## src/rtl/posit_pio_sequencer_pkg.sv

```systemverilog
// Shared types and bit positions for the posit PIO command sequencer.
package posit_seq_pkg;

    typedef enum logic [1:0] {
        IDLE  = 2'd0,
        ISSUE = 2'd1,
        WAIT  = 2'd2
    } seq_state_e;

    localparam int STAT_BUSY      = 0;
    localparam int STAT_DONE      = 1;
    localparam int STAT_TIMEOUT   = 2;
    localparam int STAT_OVERRUN   = 3;
    localparam int STAT_COUNT_LSB = 16;

    localparam int CTRL_START  = 0;
    localparam int CTRL_OP_LSB = 1;
    localparam int CTRL_OP_MSB = 3;

endpackage

```

## src/rtl/posit_pio_sequencer_toggle_detect.sv

```systemverilog
// Turns a software-flipped start bit into a one-cycle start request; the
// primed flag masks the first cycle after reset so a stale 1 never fires.
module toggle_detect (
    input  logic clock,
    input  logic reset,
    input  logic toggle_i,
    output logic start_o
);

    logic ctrl_q;
    logic primed_q;

    always_ff @(posedge clock or posedge reset) begin
        if (reset) begin
            ctrl_q   <= 1'b0;
            primed_q <= 1'b0;
        end else begin
            ctrl_q   <= toggle_i;
            primed_q <= 1'b1;
        end
    end

    assign start_o = primed_q && (toggle_i != ctrl_q);

endmodule

```

## src/rtl/posit_pio_sequencer.sv

```systemverilog
// Captures an HPS command, issues it to the posit core with a one-cycle strobe,
// then latches the result or a timeout into the status word.
module posit_pio_sequencer
    import posit_seq_pkg::*;
#(
    parameter int WIDTH   = 32,
    parameter int TIMEOUT = 255
) (
    input  logic             clock,
    input  logic             reset,
    input  logic [31:0]      io_ctrl,
    input  logic [WIDTH-1:0] io_num1,
    input  logic [WIDTH-1:0] io_num2,
    output logic [WIDTH-1:0] io_result,
    output logic [31:0]      io_status,
    output logic             io_core_valid,
    output logic [2:0]       io_core_op,
    output logic [WIDTH-1:0] io_core_num1,
    output logic [WIDTH-1:0] io_core_num2,
    input  logic [WIDTH-1:0] io_core_result,
    input  logic             io_core_result_valid
);

    // Counter is zero on the first WAIT cycle, so WAIT cycle TIMEOUT sees TIMEOUT-1.
    localparam logic [15:0] WAIT_LAST = 16'(TIMEOUT - 1);

    seq_state_e       state_q, state_d;
    logic [15:0]      wait_cnt_q, wait_cnt_d;
    logic [15:0]      count_q, count_d;
    logic [WIDTH-1:0] result_q, result_d;
    logic [WIDTH-1:0] num1_q, num1_d;
    logic [WIDTH-1:0] num2_q, num2_d;
    logic [2:0]       op_q, op_d;
    logic             core_valid_q, core_valid_d;
    logic             busy_q, busy_d;
    logic             done_q, done_d;
    logic             timeout_q, timeout_d;
    logic             overrun_q, overrun_d;

    logic             start_req;
    logic             complete;
    logic             abort;
    logic             unused_ctrl;

    assign unused_ctrl = ^io_ctrl[31:CTRL_OP_MSB+1];

    toggle_detect u_toggle_detect (
        .clock    (clock),
        .reset    (reset),
        .toggle_i (io_ctrl[CTRL_START]),
        .start_o  (start_req)
    );

    always_ff @(posedge clock or posedge reset) begin
        if (reset) begin
            state_q      <= IDLE;
            wait_cnt_q   <= '0;
            count_q      <= '0;
            result_q     <= '0;
            num1_q       <= '0;
            num2_q       <= '0;
            op_q         <= '0;
            core_valid_q <= 1'b0;
            busy_q       <= 1'b0;
            done_q       <= 1'b0;
            timeout_q    <= 1'b0;
            overrun_q    <= 1'b0;
        end else begin
            state_q      <= state_d;
            wait_cnt_q   <= wait_cnt_d;
            count_q      <= count_d;
            result_q     <= result_d;
            num1_q       <= num1_d;
            num2_q       <= num2_d;
            op_q         <= op_d;
            core_valid_q <= core_valid_d;
            busy_q       <= busy_d;
            done_q       <= done_d;
            timeout_q    <= timeout_d;
            overrun_q    <= overrun_d;
        end
    end

    // Result-valid is tested before the limit so completion wins a tie.
    always_comb begin
        state_d  = state_q;
        complete = 1'b0;
        abort    = 1'b0;
        unique case (state_q)
            IDLE: begin
                if (start_req) state_d = ISSUE;
            end
            ISSUE: begin
                if (io_core_result_valid) begin
                    complete = 1'b1;
                    state_d  = IDLE;
                end else begin
                    state_d = WAIT;
                end
            end
            WAIT: begin
                if (io_core_result_valid) begin
                    complete = 1'b1;
                    state_d  = IDLE;
                end else if (wait_cnt_q == WAIT_LAST) begin
                    abort   = 1'b1;
                    state_d = IDLE;
                end
            end
            default: state_d = IDLE;
        endcase
    end

    always_comb begin
        wait_cnt_d   = wait_cnt_q;
        count_d      = count_q;
        result_d     = result_q;
        num1_d       = num1_q;
        num2_d       = num2_q;
        op_d         = op_q;
        core_valid_d = 1'b0;
        busy_d       = busy_q;
        done_d       = done_q;
        timeout_d    = timeout_q;
        overrun_d    = overrun_q;

        unique case (state_q)
            IDLE: begin
                if (start_req) begin
                    num1_d       = io_num1;
                    num2_d       = io_num2;
                    op_d         = io_ctrl[CTRL_OP_MSB:CTRL_OP_LSB];
                    core_valid_d = 1'b1;
                    busy_d       = 1'b1;
                    done_d       = 1'b0;
                    timeout_d    = 1'b0;
                    overrun_d    = 1'b0;
                end
            end
            ISSUE:   wait_cnt_d = '0;
            WAIT:    wait_cnt_d = wait_cnt_q + 16'd1;
            default: wait_cnt_d = '0;
        endcase

        // Requests arriving while busy, including the finishing cycle, are dropped.
        if (state_q != IDLE && start_req) overrun_d = 1'b1;

        if (complete) begin
            result_d = io_core_result;
            done_d   = 1'b1;
            busy_d   = 1'b0;
            count_d  = count_q + 16'd1;
        end

        if (abort) begin
            timeout_d = 1'b1;
            done_d    = 1'b0;
            busy_d    = 1'b0;
        end
    end

    always_comb begin
        io_status                             = '0;
        io_status[STAT_BUSY]                  = busy_q;
        io_status[STAT_DONE]                  = done_q;
        io_status[STAT_TIMEOUT]               = timeout_q;
        io_status[STAT_OVERRUN]               = overrun_q;
        io_status[STAT_COUNT_LSB +: 16]       = count_q;
    end

    assign io_result     = result_q;
    assign io_core_valid = core_valid_q;
    assign io_core_op    = op_q;
    assign io_core_num1  = num1_q;
    assign io_core_num2  = num2_q;

endmodule
```

## config.mk

```make
export PLATFORM = asap7
export DESIGN_NAME = posit_pio_sequencer
export DESIGN_NICKNAME = d
export VERILOG_FILES = /design/src/rtl/posit_pio_sequencer_pkg.sv /design/src/rtl/posit_pio_sequencer_toggle_detect.sv /design/src/rtl/posit_pio_sequencer.sv
export SDC_FILE = /design/constraint.sdc
export NUM_CORES = 1
export LEC_CHECK = 0
export ABC_AREA = 1
export BUFFER_PORTS_ARGS = -buffer_cell BUFx4_ASAP7_75t_R
export CAP_MARGIN = 15
export CORE_MARGIN = 1.5
export CORE_UTILIZATION = 45
export CORNER = BC
export CTS_CLUSTER_DIAMETER = 25
export DETAILED_ROUTE_END_ITERATION = 7
export GPL_TIMING_DRIVEN = 0
export PLACE_DENSITY_LB_ADDON = 0.3
export SLEW_MARGIN = 20
export SYNTH_ARGS = -nofsm -noshare
export SYNTH_HDL_FRONTEND = slang
export SYNTH_HIERARCHICAL = 1
export SYNTH_MINIMUM_KEEP_SIZE = 0
export SYNTH_SLANG_ARGS = --single-unit
```

## constraint.sdc

```tcl
# times in ps, capacitances in fF
create_clock -name clock -period 250 [get_ports clock]
set_clock_uncertainty 15 [all_clocks]
set_input_delay 0 -clock clock [delete_from_list [all_inputs] [get_ports clock]]
set_output_delay 0 -clock clock [all_outputs]
set_load 1 [all_outputs]
```

**Yosys cells after proc, flatten, opt, wreduce, memory -nomap -nowiden**

Cells that the tools add are included.

- Multiplexer cells: 23
- Add/subtract/negate cells: 2
- Reductions and logical operators: 16
- Equality and inequality tests: 6

Operator list:

| operator | count |
|---|---|
| adder 16 x 1 -> 16 bit (second input constant) | 2 |
| one-hot mux 16 bit (2 select lines) | 1 |
| two-way mux 1 bit | 17 |
| equality test 16 x 8 -> 1 bit (second input constant) | 1 |
| AND reduction 2 bit | 5 |
| nonzero test 2 bit | 5 |
| two-way mux 2 bit | 4 |
| one-hot mux 2 bit (3 select lines) | 1 |
| nonzero test 3 bit | 2 |
| inequality test 3 bit (second input constant) | 1 |
| equality test 2 x 1 -> 1 bit (second input constant) | 1 |
| equality test 2 bit (second input constant) | 1 |
| logical AND 1 bit | 2 |
| zero test 2 bit | 1 |
| inequality test 2 bit (second input constant) | 1 |
| OR reduction 2 bit | 1 |
| inequality test 1 bit | 1 |

- Bits of input ports: 131
- Word-level logic and storage cells: 61
- Flip-flop bits (word level): 140
- Output and inout bits: 132

**Depth between registers and ports, before layout**

Gate-level depths: netlist (run 1).

- Depth in word-level cells: 6
- Depth in mapped cells: 9
- Depth with buffers taken out: 8

**Modules after synthesis**

The synthesis (run 1) kept the hierarchy.

By module, submodules not included:

| module | area an instance (µm²) | cells an instance | times used |
|---|---|---|---|
| posit_pio_sequencer | 94.158 | 660 | 1 |
| toggle_detect | 1.356 | 9 | 1 |

**Worst setup path after synthesis (run 1)**

No wires, ideal clock.

- Kind: register -> register
- From: reg state_q[1]
- To: reg count_q[9]
- Slack: 46.7 ps
- Library setup time: 14.7 ps
- Arrival: 173.6 ps
- Data required time: 220.3 ps
- Stages on the path, launching flop included: 8
- Buffers on the path: 1
- Path through: DFFASRHQNx1 -> INVx3 -> NAND2x2 -> AOI21x1 -> BUFx6f -> NAND2x2 -> NOR2x1 -> XOR2x2

- Cells in the longest elaborated chain, start to end: 3

Ends and longest elaborated chain:

| item | RTL line | RTL |
|---|---|---|
| start, declared | posit_pio_sequencer.sv:27 | `seq_state_e state_q, state_d;` |
| start signal, assigned | posit_pio_sequencer.sv:69 | `state_q <= state_d;` |
| equality test 2 bit / equality test 2 x 1 -> 1 bit (equally long branches) | posit_pio_sequencer.sv:89 | `unique case (state_q)` |
| OR reduction 2 bit (no line) * | n/a |  |
| two-way mux 1 bit * | n/a |  |
| end signal, assigned | posit_pio_sequencer.sv:71 | `count_q <= count_d;` |
| end, declared | posit_pio_sequencer.sv:29 | `logic [15:0] count_q, count_d;` |

Mark *: on every way between the ends. The rest lies on a longest branch, timed or not.
A chain may end at the register's enable or synchronous reset.

**Worst setup path in the final report (run 1)**

- From: reg state_q[1]
- To: reg result_q[18] (netlist: io_result[18])

- Cells in the longest elaborated chain, start to end: 3

Ends and longest elaborated chain:

| item | RTL line | RTL |
|---|---|---|
| equality test 2 bit / equality test 2 x 1 -> 1 bit (equally long branches) | posit_pio_sequencer.sv:89 |  |
| OR reduction 2 bit (no line) * | n/a |  |
| two-way mux 1 bit * | n/a |  |
| end signal, assigned | posit_pio_sequencer.sv:72 | `result_q <= result_d;` |
| end, declared | posit_pio_sequencer.sv:30 | `logic [WIDTH-1:0] result_q, result_d;` |

Marked as above.

==> metrics.txt, run 1 <==
# TYPE chip_impl_metric gauge
chip_impl_info{name="synth_area_leader_cell",value="DFFASRHQNx1"} 1
chip_impl_metric{name="max_freq",unit="GHz"} 4.300
chip_impl_metric{name="fin_crit_sh",unit="%"} 93.03
chip_impl_metric{name="cts_max_path_buffers",unit=""} 2
chip_impl_metric{name="final_core_utilization",unit="%"} 82.73
chip_impl_info{name="tritoncts_clock_tree",value="built"} 1
chip_impl_metric{name="layout-area-overhead-vs-synth",unit="%"} 80.05
chip_impl_metric{name="power.share.clock",unit="%"} 24.7
chip_impl_metric{name="slew_violations",unit=""} 0
chip_impl_metric{name="swShare",unit="%"} 32.65
chip_impl_info{name="biggest_area_contributors_in_the_synthesized_netlist",value="DFFASRHQNx1 (56%), NOR2x1 (12%), AO21x1 (9.3%)"} 1
chip_impl_metric{name="initial_utilization",unit="%"} 45.95
chip_impl_metric{name="core_area",unit="um2"} 207.9
chip_impl_metric{name="placement_rows",unit=""} 53
chip_impl_metric{name="dp.cells",unit=""} 1149
chip_impl_metric{name="clock_sink_count",unit=""} 140
chip_impl_metric{name="clk-insertion-delay-late",unit="ps"} 63
chip_impl_metric{name="gp_congestion",unit=""} 0.5528
chip_impl_metric{name="slew_headroom",unit="%"} 68.51
chip_impl_metric{name="firstDrtPassIters",unit=""} 4
chip_impl_metric{name="vdd.ir_drop.worst",unit="mV"} 6.989
chip_impl_info{name="worst_setup_path_end_kind",value="register"} 1
chip_impl_metric{name="worstPathRequired",unit="ps"} 283
chip_impl_metric{name="max-cap-violations",unit=""} 0
chip_impl_metric{name="numCtsBuffers",unit=""} 17
chip_impl_metric{name="synthArstFlopShare",unit="%"} 100.0
chip_impl_metric{name="number_of_global_route_vias_before_repair",unit=""} 7733
chip_impl_metric{name="post_synth_inst_count",unit=""} 669
chip_impl_info{name="crit_type",value="register to register"} 1
chip_impl_metric{name="via_count_of_the_routed_design",unit=""} 9850
chip_impl_metric{name="global_route.overflow_total",unit=""} 0
chip_impl_metric{name="post-cts-setup-buffers",unit=""} 0
chip_impl_metric{name="gr-usage-all-layers",unit="%"} 9.749
chip_impl_metric{name="layout.cells.non_filler",unit=""} 1702
chip_impl_info{name="worst_setup_path_start_kind",value="register"} 1
chip_impl_metric{name="tightest_slew",unit="ps"} 100.8
chip_impl_metric{name="yosys_register_bits",unit=""} 140
chip_impl_metric{name="vias_per_cell",unit=""} 5.787
chip_impl_metric{name="synthesis.area",unit="um2"} 95.51
chip_impl_info{name="root_buffer",value="BUFx4"} 1
chip_impl_metric{name="htree_levels",unit=""} 4
chip_impl_metric{name="grt_first_pass_wirelength",unit="mm"} 3.852
chip_impl_metric{name="combPwrFrac",unit="%"} 41.8
chip_impl_info{name="min_path_type",value="primary input to register"} 1
chip_impl_metric{name="pin_count",unit=""} 263
chip_impl_metric{name="p_int",unit="W"} 0.002339
chip_impl_metric{name="yosysUniqueCellTypes",unit=""} 33
chip_impl_metric{name="route.final.wire_length",unit="mm"} 3.388
chip_impl_metric{name="fin_total_pwr",unit="W"} 0.003474
chip_impl_metric{name="fin_setup_tns",unit="ps"} 0
chip_impl_metric{name="post_cts_hold_buffer_count",unit=""} 237
chip_impl_metric{name="timing_hold_violations_final",unit=""} 24
chip_impl_info{name="synth.top_cells.by_count",value="INVx1 (144), DFFASRHQNx1 (140), NOR2x1 (129)"} 1
chip_impl_metric{name="avgRoutedWirePerCell",unit="um"} 1.991
chip_impl_metric{name="floorplan.die_area",unit="um2"} 308.6
chip_impl_info{name="violated_checks",value="negative hold slack"} 1
chip_impl_metric{name="hold-worst-slack",unit="ps"} -33.11
chip_impl_metric{name="fillCellCount",unit=""} 726
chip_impl_metric{name="yosysTopAreaCellShare",unit="%"} 55.56
chip_impl_info{name="status",value="complete, but fails checks"} 1
chip_impl_metric{name="avgSynthCellArea",unit="um2"} 0.1428
chip_impl_metric{name="yosysSeqAreaShare",unit="%"} 55.56
chip_impl_metric{name="grt_max_degree",unit=""} 66
chip_impl_metric{name="initial_drc_count",unit=""} 200
chip_impl_metric{name="cts.clk_slew.worst_paths",unit="ps"} 13
chip_impl_metric{name="crit_path_max_fanout",unit=""} 10
chip_impl_metric{name="final_layout_size_suffix_gt1_share",unit="%"} 53.88
chip_impl_metric{name="finish.net_count",unit=""} 1714
chip_impl_metric{name="arrival",unit="ps"} 266
chip_impl_metric{name="cts.repair.resized",unit=""} 0
chip_impl_metric{name="final.min_clock_period",unit="ps"} 232.6
chip_impl_metric{name="p_leak",unit="nW"} 87.19
chip_impl_info{name="yosys.cell_count.top_type",value="INVx1"} 1
chip_impl_info{name="synth-main-ff-cell",value="DFFASRHQNx1"} 1
chip_impl_metric{name="die_w",unit="um"} 17.57
chip_impl_metric{name="power_switching",unit="W"} 0.001134
chip_impl_metric{name="drcViolationCount",unit=""} 0
chip_impl_metric{name="power.density_cell_area",unit="mW/mm2"} 20200
chip_impl_metric{name="pwr-share-seq",unit="%"} 33.5
chip_impl_metric{name="final_setup_violation_count",unit=""} 0
chip_impl_metric{name="buffer_ports.inserted",unit=""} 222
chip_impl_metric{name="fp.dieH",unit="um"} 17.57
chip_impl_metric{name="antennaDiodeCount",unit=""} 0
chip_impl_metric{name="detailedPlacementHpwl",unit="mm"} 1.712
chip_impl_info{name="rsz0062_at_grt",value="no"} 1
chip_impl_metric{name="ys_warn_count",unit=""} 33
chip_impl_metric{name="antenna_left",unit=""} 0
[routing by layer]
| layer | GRT usage, % | vias up | wire, um |
|---|---|---|---|
| M1 | - | 3653 | - |
| M6 | 0 | 0 | 0 |
| M3 | 18.95 | 872 | 1790 |
| M2 | 21.03 | 5173 | 1003 |
| M7 | 0 | - | 0 |
| M4 | 4.398 | 152 | 425 |
| M5 | 3.758 | 0 | 168 |
[layout by cell type, fill, tap and decap left out, drive strengths merged, types with 4 or more instances in the layout]
cell	count
OA21	4
INV	159
AO21	102
DFFASRHQN	140
NAND2	31
BUF	805
TIELO	12
AND2	11
TIEHI	141
AOI21	10
AND3	15
NOR3	4
XOR2	9
NOR2	134
OAI21	9
[path summary, 6_finish.rpt]
kind                                    startpoint              end  slack (ps)  cells past startpoint
worst max-delay path                    state_q[1]    io_result[18]          17                      7
worst min-delay path            io_core_result[24]    io_result[24]         -33                      4
worst max register to register          state_q[1]    io_result[18]          17                      7
worst min register to register         count_q[14]      count_q[14]          27                      1
max in group asynchronous                    reset  io_core_num1[9]         136                      9
min in group asynchronous                    reset    wait_cnt_q[1]          10                      8
[layout make-up]
cell class                      count  area, um2  area share (%)
Sequential cell                   140      53.07           30.86
Multi-Input combinational cell    337      32.29           18.78
Clock buffer                       19      3.776           2.196
Tap cell                          106      3.091           1.797
Buffer                             41      3.470           2.018
Timing Repair Buffer              745      61.28           35.63
Inverter                          148      6.590           3.832
Tie cell                          153      6.692           3.891
Clock inverter                     13      1.706          0.9919
[worst max-delay path, cell delays in order (launching register included)]
cell	delay (ps)
DFFASRHQNx1	64
INVx3	19
NAND2x2	14
AOI21x1	15
BUFx6f	21
BUFx2	29
AO21x1	19
BUFx2	14
[sequential cells by signal, indices dropped and copies added, names as in the netlist]
name                      flops
busy_q                        1
count_q                      16
done_q                        1
io_core_num1                 32
io_core_num2                 32
io_core_op                    3
io_core_valid                 1
io_result                    32
overrun_q                     1
state_q                       2
timeout_q                     1
u_toggle_detect/ctrl_q        1
u_toggle_detect/primed_q      1
wait_cnt_q                   16
[cells by family after synthesis]
group,synth area share [%]
flip-flops,55.56
other,0.1374
AND/OR/NAND/NOR,19.57
XOR/XNOR,1.694
AO/OA/AOI/OAI,12.55
buffers and inverters,10.49
[power by group through the flow]
stage | combinational, W | sequential, W | clock [W]
final | 0.00145 | 0.00117 | 0.000857
after global routing | 0.00150 | 0.00117 | 0.000887
after CTS | 0.00126 | 0.00115 | 0.000856
after detailed placement | 0.00106 | 0.00117 | 0
after global placement | 0.00105 | 0.00117 | 0
after floorplan | 0.000579 | 0.00115 | 0
[through the flow]
| step | setup WS, ps | hold slack (ps) | instance area, um2 |
|---|---|---|---|
| 3_3_place_gp | 32.87 | -8.340 | 127.8 |
| 5_1_grt | 12.68 | -35.49 | 172.0 |
| 2_1_floorplan | 46.69 | -28.11 | 102.1 |
| 6_report | 17.43 | -33.11 | 172.0 |
| 3_5_place_dp | 31.67 | -6.872 | 128.5 |
| 4_1_cts | 21.64 | -59.86 | 151.3 |
Note: power is estimated with default switching activity, not from simulation.
==> run 2: changes to the inputs <==
--- a/config.mk
+++ b/config.mk
@@ -11,9 +11,11 @@
 export CORE_MARGIN = 1.5
 export CORE_UTILIZATION = 45
 export CORNER = BC
+export CTS_BUF_LIST = BUFx4_ASAP7_75t_R BUFx8_ASAP7_75t_R
 export CTS_CLUSTER_DIAMETER = 25
 export DETAILED_ROUTE_END_ITERATION = 7
 export GPL_TIMING_DRIVEN = 0
+export HOLD_SLACK_MARGIN = 3.0
 export PLACE_DENSITY_LB_ADDON = 0.3
 export SLEW_MARGIN = 20
 export SYNTH_ARGS = -nofsm -noshare
==> run 2 against run 1 <==
  * Flip-flop and latch count stayed put
  * The run still ends with negative hold slack unresolved
  * Die area stayed put
  * Clock power is 14% lower
  * Largest cell class unchanged
  * Register-to-register slack hardly changed
  * Sequential share of layout area is 0.12 points higher
  * Non-clock buffer count stayed put
  * Global-route usage is 0.098 points lower
  * Sequential power hardly changed
  * Cell area is 0.37% lower
  * Combinational power hardly changed
  * Final cell count stayed put
==> metrics.txt, run 2 (same netlist as run 1, synthesis figures left out) <==
# TYPE chip_impl_metric gauge
chip_impl_metric{name="antenna_left",unit=""} 0
chip_impl_metric{name="antennaDiodeCount",unit=""} 0
chip_impl_metric{name="cts.repair.resized",unit=""} 0
chip_impl_info{name="cp-endpoint",value="io_result[0]"} 1
chip_impl_metric{name="cp_slowest_stage_delay",unit="ps"} 64
chip_impl_metric{name="worstPathRequired",unit="ps"} 278
chip_impl_info{name="path_common_cell",value="BUFx2"} 1
chip_impl_metric{name="seqCellArea",unit="um2"} 53.07
chip_impl_info{name="rr_startpoint",value="state_q[1]"} 1
chip_impl_metric{name="final_cell_area",unit="um2"} 171.3
chip_impl_metric{name="drcViolationCount",unit=""} 0
chip_impl_metric{name="layout-area-overhead-vs-synth",unit="%"} 79.38
chip_impl_metric{name="buffer_ports.inserted",unit=""} 222
chip_impl_metric{name="vdd.ir_drop.worst",unit="mV"} 7.432
chip_impl_metric{name="clock_sink_count",unit=""} 140
chip_impl_metric{name="p_leak",unit="nW"} 86.30
chip_impl_metric{name="initial_utilization",unit="%"} 45.95
chip_impl_metric{name="gp_congestion",unit=""} 0.5528
chip_impl_info{name="worstPathCellList",value="INVx3, NAND2x2, AOI21x1, BUFx3, BUFx2, AO21x1, BUFx2"} 1
chip_impl_info{name="r2r_end",value="io_result[0]"} 1
chip_impl_metric{name="number_of_cells_on_the_critical_path",unit=""} 7
chip_impl_metric{name="via_count_of_the_routed_design",unit=""} 9803
chip_impl_metric{name="setup_ws",unit="ps"} 17.85
chip_impl_metric{name="hold-worst-slack",unit="ps"} -17.87
chip_impl_info{name="critical-path-slowest-cell",value="DFFASRHQNx1"} 1
chip_impl_metric{name="final_core_utilization",unit="%"} 82.42
chip_impl_info{name="layout_commonest_cell",value="BUFx2"} 1
chip_impl_metric{name="gr-usage-all-layers",unit="%"} 9.651
chip_impl_metric{name="vias_per_cell",unit=""} 5.760
chip_impl_metric{name="number_of_cells_on_the_worst_reg_to_reg_path",unit=""} 7
chip_impl_metric{name="slew_violations",unit=""} 0
chip_impl_metric{name="fin_total_pwr",unit="W"} 0.003354
chip_impl_metric{name="core_area",unit="um2"} 207.9
chip_impl_metric{name="firstDrtPassIters",unit=""} 4
chip_impl_metric{name="fillCellCount",unit=""} 729
chip_impl_metric{name="global_route.overflow_total",unit=""} 0
chip_impl_metric{name="multi_input_area",unit="um2"} 32.29
chip_impl_info{name="min_path_type",value="primary input to register"} 1
chip_impl_metric{name="placed_cell_area",unit="um2"} 128.5
chip_impl_metric{name="fp.dieH",unit="um"} 17.57
chip_impl_metric{name="detailedPlacementHpwl",unit="mm"} 1.712
chip_impl_metric{name="grt_max_degree",unit=""} 66
chip_impl_metric{name="final_setup_violation_count",unit=""} 0
chip_impl_metric{name="final.min_clock_period",unit="ps"} 232.2
chip_impl_info{name="worst_setup_path_start_kind",value="register"} 1
chip_impl_metric{name="arrival",unit="ps"} 261
chip_impl_metric{name="tightest_slew",unit="ps"} 101.9
chip_impl_metric{name="finish.net_count",unit=""} 1714
chip_impl_metric{name="number_of_global_route_vias_before_repair",unit=""} 7691
chip_impl_metric{name="timing_hold_violations_final",unit=""} 21
chip_impl_info{name="crit_type",value="register to register"} 1
chip_impl_info{name="worst_setup_path_end_kind",value="register"} 1
chip_impl_metric{name="clk-insertion-delay-late",unit="ps"} 59
chip_impl_metric{name="preCtsSetupSlack",unit="ps"} 31.67
chip_impl_metric{name="power.density_cell_area",unit="mW/mm2"} 19580
chip_impl_info{name="root_buffer",value="BUFx4"} 1
chip_impl_metric{name="ff2ff_setup_slack",unit="ps"} 18
chip_impl_info{name="layout_common_cells",value="BUFx2 (547), BUFx4 (223), INVx1 (143)"} 1
chip_impl_metric{name="cts.clk_slew.worst_paths",unit="ps"} 14
chip_impl_metric{name="route.final.wire_length",unit="mm"} 3.403
chip_impl_metric{name="m3WireLength",unit="mm"} 1.764
chip_impl_metric{name="htree_levels",unit=""} 4
chip_impl_metric{name="max_freq",unit="GHz"} 4.307
chip_impl_metric{name="cts_max_path_buffers",unit=""} 2
chip_impl_metric{name="pin_count",unit=""} 263
chip_impl_metric{name="floorplan.die_area",unit="um2"} 308.6
chip_impl_metric{name="route.layer.m2.wl",unit="um"} 997
chip_impl_metric{name="max-cap-violations",unit=""} 0
chip_impl_info{name="violated_checks",value="negative hold slack"} 1
chip_impl_metric{name="initial_drc_count",unit=""} 170
chip_impl_metric{name="final_layout_size_suffix_gt1_share",unit="%"} 53.88
chip_impl_metric{name="avgRoutedWirePerCell",unit="um"} 1.999
chip_impl_metric{name="crit_path_buf_inv_count",unit=""} 4
chip_impl_metric{name="slew_headroom",unit="%"} 68.15
chip_impl_metric{name="wl_m4",unit="um"} 445
chip_impl_metric{name="fin_crit_sh",unit="%"} 92.86
chip_impl_info{name="cp_top_family",value="buffers and inverters"} 1
chip_impl_metric{name="crit_path_max_fanout",unit=""} 10
chip_impl_info{name="rsz0062_at_grt",value="no"} 1
chip_impl_metric{name="placement_rows",unit=""} 53
chip_impl_metric{name="grt_first_pass_wirelength",unit="mm"} 3.813
chip_impl_info{name="tritoncts_clock_tree",value="built"} 1
chip_impl_metric{name="fin_setup_tns",unit="ps"} 0
chip_impl_info{name="cp-startpoint",value="state_q[1]"} 1
chip_impl_metric{name="numCtsBuffers",unit=""} 17
chip_impl_info{name="status",value="complete, but fails checks"} 1
chip_impl_metric{name="die_w",unit="um"} 17.57
==> run 2: what timing repair did <==
action / 4_1_cts / 5_1_grt
hold buffers: 237 / 284
hold endpoints to repair: 261 / 105
setup buffers: 0 / 0
==> run 2: power by group <==
part	internal [W]	switching [W]	leakage (nW)
sequential	0.000988	0.000179	15.8
clock	0.000358	0.000381	3.71
combinational	0.000890	0.000559	66.8
total	0.00224	0.00112	86.3
==> run 2: worst min-delay path by stage <==
stage / start / to / slack (ps) / cells after the start
after floorplan: reset / u_toggle_detect/ctrl_q / -28 / 1
after global placement: reset / u_toggle_detect/ctrl_q / -8 / 2
after detailed placement: io_ctrl[0] / u_toggle_detect/ctrl_q / -7 / 1
after CTS: io_core_result[24] / io_result[24] / -56 / 2
after global routing: io_num1[15] / io_core_num1[15] / -22 / 5
final: io_num1[15] / io_core_num1[15] / -18 / 5
==> run 2: tightest hold or removal path, stage by stage <==
cell and delay, ps:
BUFx2 11, BUFx4 17, BUFx2 13, AO21x1 14
BUFx2 12
==> run 2: per-layer routing <==
layer	vias up	share of wire, %	global-route usage (%)
M1	3653	-	-
M2	5109	29	21.12
M7	-	0	0
M4	152	13	4.181
M3	887	52	18.75
M6	0	0.029	0
M5	2	5.7	3.574
==> run 2: layout make-up <==
cell class                      instances  share of cell area [%]
Buffer                                 41                   2.025
Clock buffer                           18                   1.796
Clock inverter                         14                   1.030
Inverter                              148                   3.846
Multi-Input combinational cell        337                   18.85
Sequential cell                       140                   30.98
Tap cell                              106                   1.804
Tie cell                              153                   3.906
Timing Repair Buffer                  745                   35.77
==> run 2: stage by stage <==
step	instances	hold WS [ps]
after detailed placement	1149	-6.872
after global placement	1147	-8.340
after floorplan	819	-28.11
after global routing	1702	-21.50
after CTS	1418	-56.18
final	1702	-17.87
==> run 3: changes to the inputs <==
--- a/config.mk
+++ b/config.mk
@@ -8,7 +8,6 @@
 export ABC_AREA = 1
 export BUFFER_PORTS_ARGS = -buffer_cell BUFx4_ASAP7_75t_R
 export CAP_MARGIN = 15
-export CORE_MARGIN = 1.5
 export CORE_UTILIZATION = 45
 export CORNER = BC
 export CTS_BUF_LIST = BUFx4_ASAP7_75t_R BUFx8_ASAP7_75t_R
@@ -16,7 +15,7 @@
 export DETAILED_ROUTE_END_ITERATION = 7
 export GPL_TIMING_DRIVEN = 0
 export HOLD_SLACK_MARGIN = 3.0
-export PLACE_DENSITY_LB_ADDON = 0.3
+export PLACE_DENSITY = 0.77
 export SLEW_MARGIN = 20
 export SYNTH_ARGS = -nofsm -noshare
 export SYNTH_HDL_FRONTEND = slang
==> run 3 against run 2 <==
  * The flow still finishes with violations (negative hold slack)
  * Sequential share of layout area about the same
  * Sequential power is essentially flat
  * Clock power down 1%
==> metrics.txt, run 3 (same netlist as run 1, synthesis figures left out) <==
# TYPE chip_impl_metric gauge
chip_impl_metric{name="worstPathRequired",unit="ps"} 278
chip_impl_metric{name="number_of_cells_on_the_worst_reg_to_reg_path",unit=""} 7
chip_impl_metric{name="fin_total_pwr",unit="W"} 0.003380
chip_impl_metric{name="cts.repair.resized",unit=""} 0
chip_impl_metric{name="combPwrFrac",unit="%"} 43.6
chip_impl_info{name="r2r_end",value="io_result[29]"} 1
chip_impl_metric{name="antenna_left",unit=""} 0
chip_impl_metric{name="max-cap-violations",unit=""} 0
chip_impl_info{name="violated_checks",value="negative hold slack"} 1
chip_impl_metric{name="max_freq",unit="GHz"} 4.292
chip_impl_metric{name="final_core_utilization",unit="%"} 82.42
chip_impl_metric{name="dp.cells",unit=""} 1149
chip_impl_metric{name="fin_setup_tns",unit="ps"} 0
chip_impl_metric{name="gp_congestion",unit=""} 0.5518
chip_impl_info{name="rsz0062_at_grt",value="no"} 1
chip_impl_metric{name="hold-worst-slack",unit="ps"} -16.80
chip_impl_metric{name="cts_max_path_buffers",unit=""} 2
chip_impl_metric{name="pwr-share-seq",unit="%"} 34.9
chip_impl_metric{name="vdd.ir_drop.worst",unit="mV"} 6.273
chip_impl_metric{name="layout-area-overhead-vs-synth",unit="%"} 79.36
chip_impl_metric{name="slew_violations",unit=""} 0
chip_impl_info{name="cp-endpoint",value="io_result[29]"} 1
chip_impl_metric{name="final_cell_area",unit="um2"} 171.3
chip_impl_metric{name="post-cts-setup-buffers",unit=""} 0
chip_impl_metric{name="avgRoutedWirePerCell",unit="um"} 2.111
chip_impl_info{name="status",value="complete, but fails checks"} 1
chip_impl_metric{name="antennaDiodeCount",unit=""} 0
chip_impl_metric{name="power.share.clock",unit="%"} 21.5
chip_impl_metric{name="die_w",unit="um"} 16.57
chip_impl_metric{name="tightest_slew",unit="ps"} 98.71
chip_impl_metric{name="grt_first_pass_wirelength",unit="mm"} 3.776
chip_impl_metric{name="p_leak",unit="nW"} 86.36
chip_impl_metric{name="crit_path_max_fanout",unit=""} 10
chip_impl_metric{name="floorplan.die_area",unit="um2"} 274.5
chip_impl_metric{name="ff2ff_setup_slack",unit="ps"} 17
chip_impl_metric{name="fin_crit_sh",unit="%"} 93.19
chip_impl_metric{name="power_switching",unit="W"} 0.001133
chip_impl_info{name="min_path_type",value="primary input to register"} 1
chip_impl_info{name="layout_commonest_cell",value="BUFx2"} 1
chip_impl_info{name="crit_type",value="register to register"} 1
chip_impl_info{name="worst_setup_path_start_kind",value="register"} 1
chip_impl_metric{name="vias_per_cell",unit=""} 5.962
chip_impl_metric{name="route.final.wire_length",unit="mm"} 3.602
chip_impl_metric{name="firstDrtPassIters",unit=""} 5
chip_impl_metric{name="power.density_cell_area",unit="mW/mm2"} 19730
chip_impl_metric{name="fp.dieH",unit="um"} 16.57
chip_impl_metric{name="pin_count",unit=""} 263
chip_impl_info{name="rr_startpoint",value="state_q[1]"} 1
chip_impl_metric{name="placement_rows",unit=""} 53
chip_impl_metric{name="initial_utilization",unit="%"} 45.95
chip_impl_metric{name="p_int",unit="W"} 0.002247
chip_impl_metric{name="final.min_clock_period",unit="ps"} 233.0
chip_impl_info{name="tritoncts_clock_tree",value="built"} 1
chip_impl_info{name="root_buffer",value="BUFx4"} 1
chip_impl_metric{name="global_route.overflow_total",unit=""} 0
chip_impl_metric{name="final_setup_violation_count",unit=""} 0
chip_impl_metric{name="slew_headroom",unit="%"} 69.15
chip_impl_info{name="layout_common_cells",value="BUFx2 (551), BUFx4 (225), INVx1 (143)"} 1
chip_impl_metric{name="detailedPlacementHpwl",unit="mm"} 1.555
chip_impl_metric{name="final_layout_size_suffix_gt1_share",unit="%"} 54.00
chip_impl_info{name="worst_setup_path_end_kind",value="register"} 1
chip_impl_metric{name="arrival",unit="ps"} 261
chip_impl_metric{name="grt_max_degree",unit=""} 63
chip_impl_metric{name="layout.cells.non_filler",unit=""} 1706
chip_impl_info{name="cp-startpoint",value="state_q[1]"} 1
chip_impl_metric{name="finish.net_count",unit=""} 1718
chip_impl_metric{name="numCtsBuffers",unit=""} 17
chip_impl_metric{name="number_of_global_route_vias_before_repair",unit=""} 7684
chip_impl_metric{name="drcViolationCount",unit=""} 0
chip_impl_metric{name="buffer_ports.inserted",unit=""} 222
chip_impl_metric{name="swShare",unit="%"} 33.51
chip_impl_metric{name="clk-insertion-delay-late",unit="ps"} 58
chip_impl_metric{name="gr-usage-all-layers",unit="%"} 10.49
chip_impl_metric{name="initial_drc_count",unit=""} 282
chip_impl_metric{name="via_count_of_the_routed_design",unit=""} 10170
chip_impl_metric{name="cts.clk_slew.worst_paths",unit="ps"} 13
chip_impl_metric{name="timing_hold_violations_final",unit=""} 7
chip_impl_metric{name="htree_levels",unit=""} 4
chip_impl_metric{name="placed_cell_area",unit="um2"} 128.5
chip_impl_metric{name="core_area",unit="um2"} 207.9
chip_impl_metric{name="clock_sink_count",unit=""} 140
run 3: cell types whose count changed in the layout (fill, tap and decap cells not counted):
cell and change:
INVx3 +1, BUFx4 +2, INVx5 -4, CKINVDCx6p67 -1, BUFx2 +4, INVx4 +2
run 3: area by class of cell:
| class | instances | area (um2) |
|---|---|---|
| flip-flops and latches | 140 | 53.07 |
| plain buffers | 41 | 3.470 |
| fillers | 684 | 36.55 |
| well taps | 106 | 3.091 |
| tie cells | 153 | 6.692 |
| repair buffers | 749 | 61.57 |
| clock inverters | 12 | 1.254 |
| inverters | 148 | 6.590 |
| multi-input cells | 337 | 32.29 |
| clock buffers | 20 | 3.281 |
run 3: how the worst min path moves through the flow:
stage / start / end / slack, ps / depth (start not counted)
2_1_floorplan: reset / u_toggle_detect/ctrl_q / -28 / 1
3_3_place_gp: reset / u_toggle_detect/ctrl_q / -8 / 2
3_5_place_dp: io_ctrl[0] / u_toggle_detect/ctrl_q / -7 / 1
4_1_cts: io_core_result[31] / io_result[31] / -56 / 2
5_1_grt: io_num2[9] / io_core_num2[9] / -19 / 5
6_report: io_num1[18] / io_core_num1[18] / -17 / 5
run 3: critical path, stage by stage, from the launching register on:
cell         delay [ps]
DFFASRHQNx1          64
INVx3                19
NAND2x2              14
AOI21x1              14
BUFx3                25
BUFx2                28
AO21x1               19
BUFx2                15
run 3: per-layer routing:
metal	track usage, %	wire, um	vias to the layer above
M7	0	0	-
M2	23.62	1053	5319
M6	0	0	0
M3	20.45	1908	1056
M5	3.059	126	0
M1	-	-	3661
M4	4.629	514	135
run 3: what timing repair did:
| action | CTS | global route |
|---|---|---|
| setup endpoints to repair | 0 | 0 |
| hold buffers | 239 | 286 |
| hold endpoints to repair | 199 | 105 |
run 3: through the flow:
stage,setup WS [ps],hold slack [ps]
after detailed placement,34.13,-6.737
final,17.02,-16.80
after global placement,33.90,-8.232
after global routing,14.19,-18.97
after floorplan,46.69,-28.11
after CTS,23.95,-55.62
run 3: power by group through the flow:
stage / clock network, W / registers [W] / logic, W
2_1_floorplan: 0 / 0.00115 / 0.000579
3_3_place_gp: 0 / 0.00117 / 0.00104
3_5_place_dp: 0 / 0.00116 / 0.00105
4_1_cts: 0.000721 / 0.00115 / 0.00125
5_1_grt: 0.000753 / 0.00119 / 0.00152
6_report: 0.000727 / 0.00118 / 0.00147
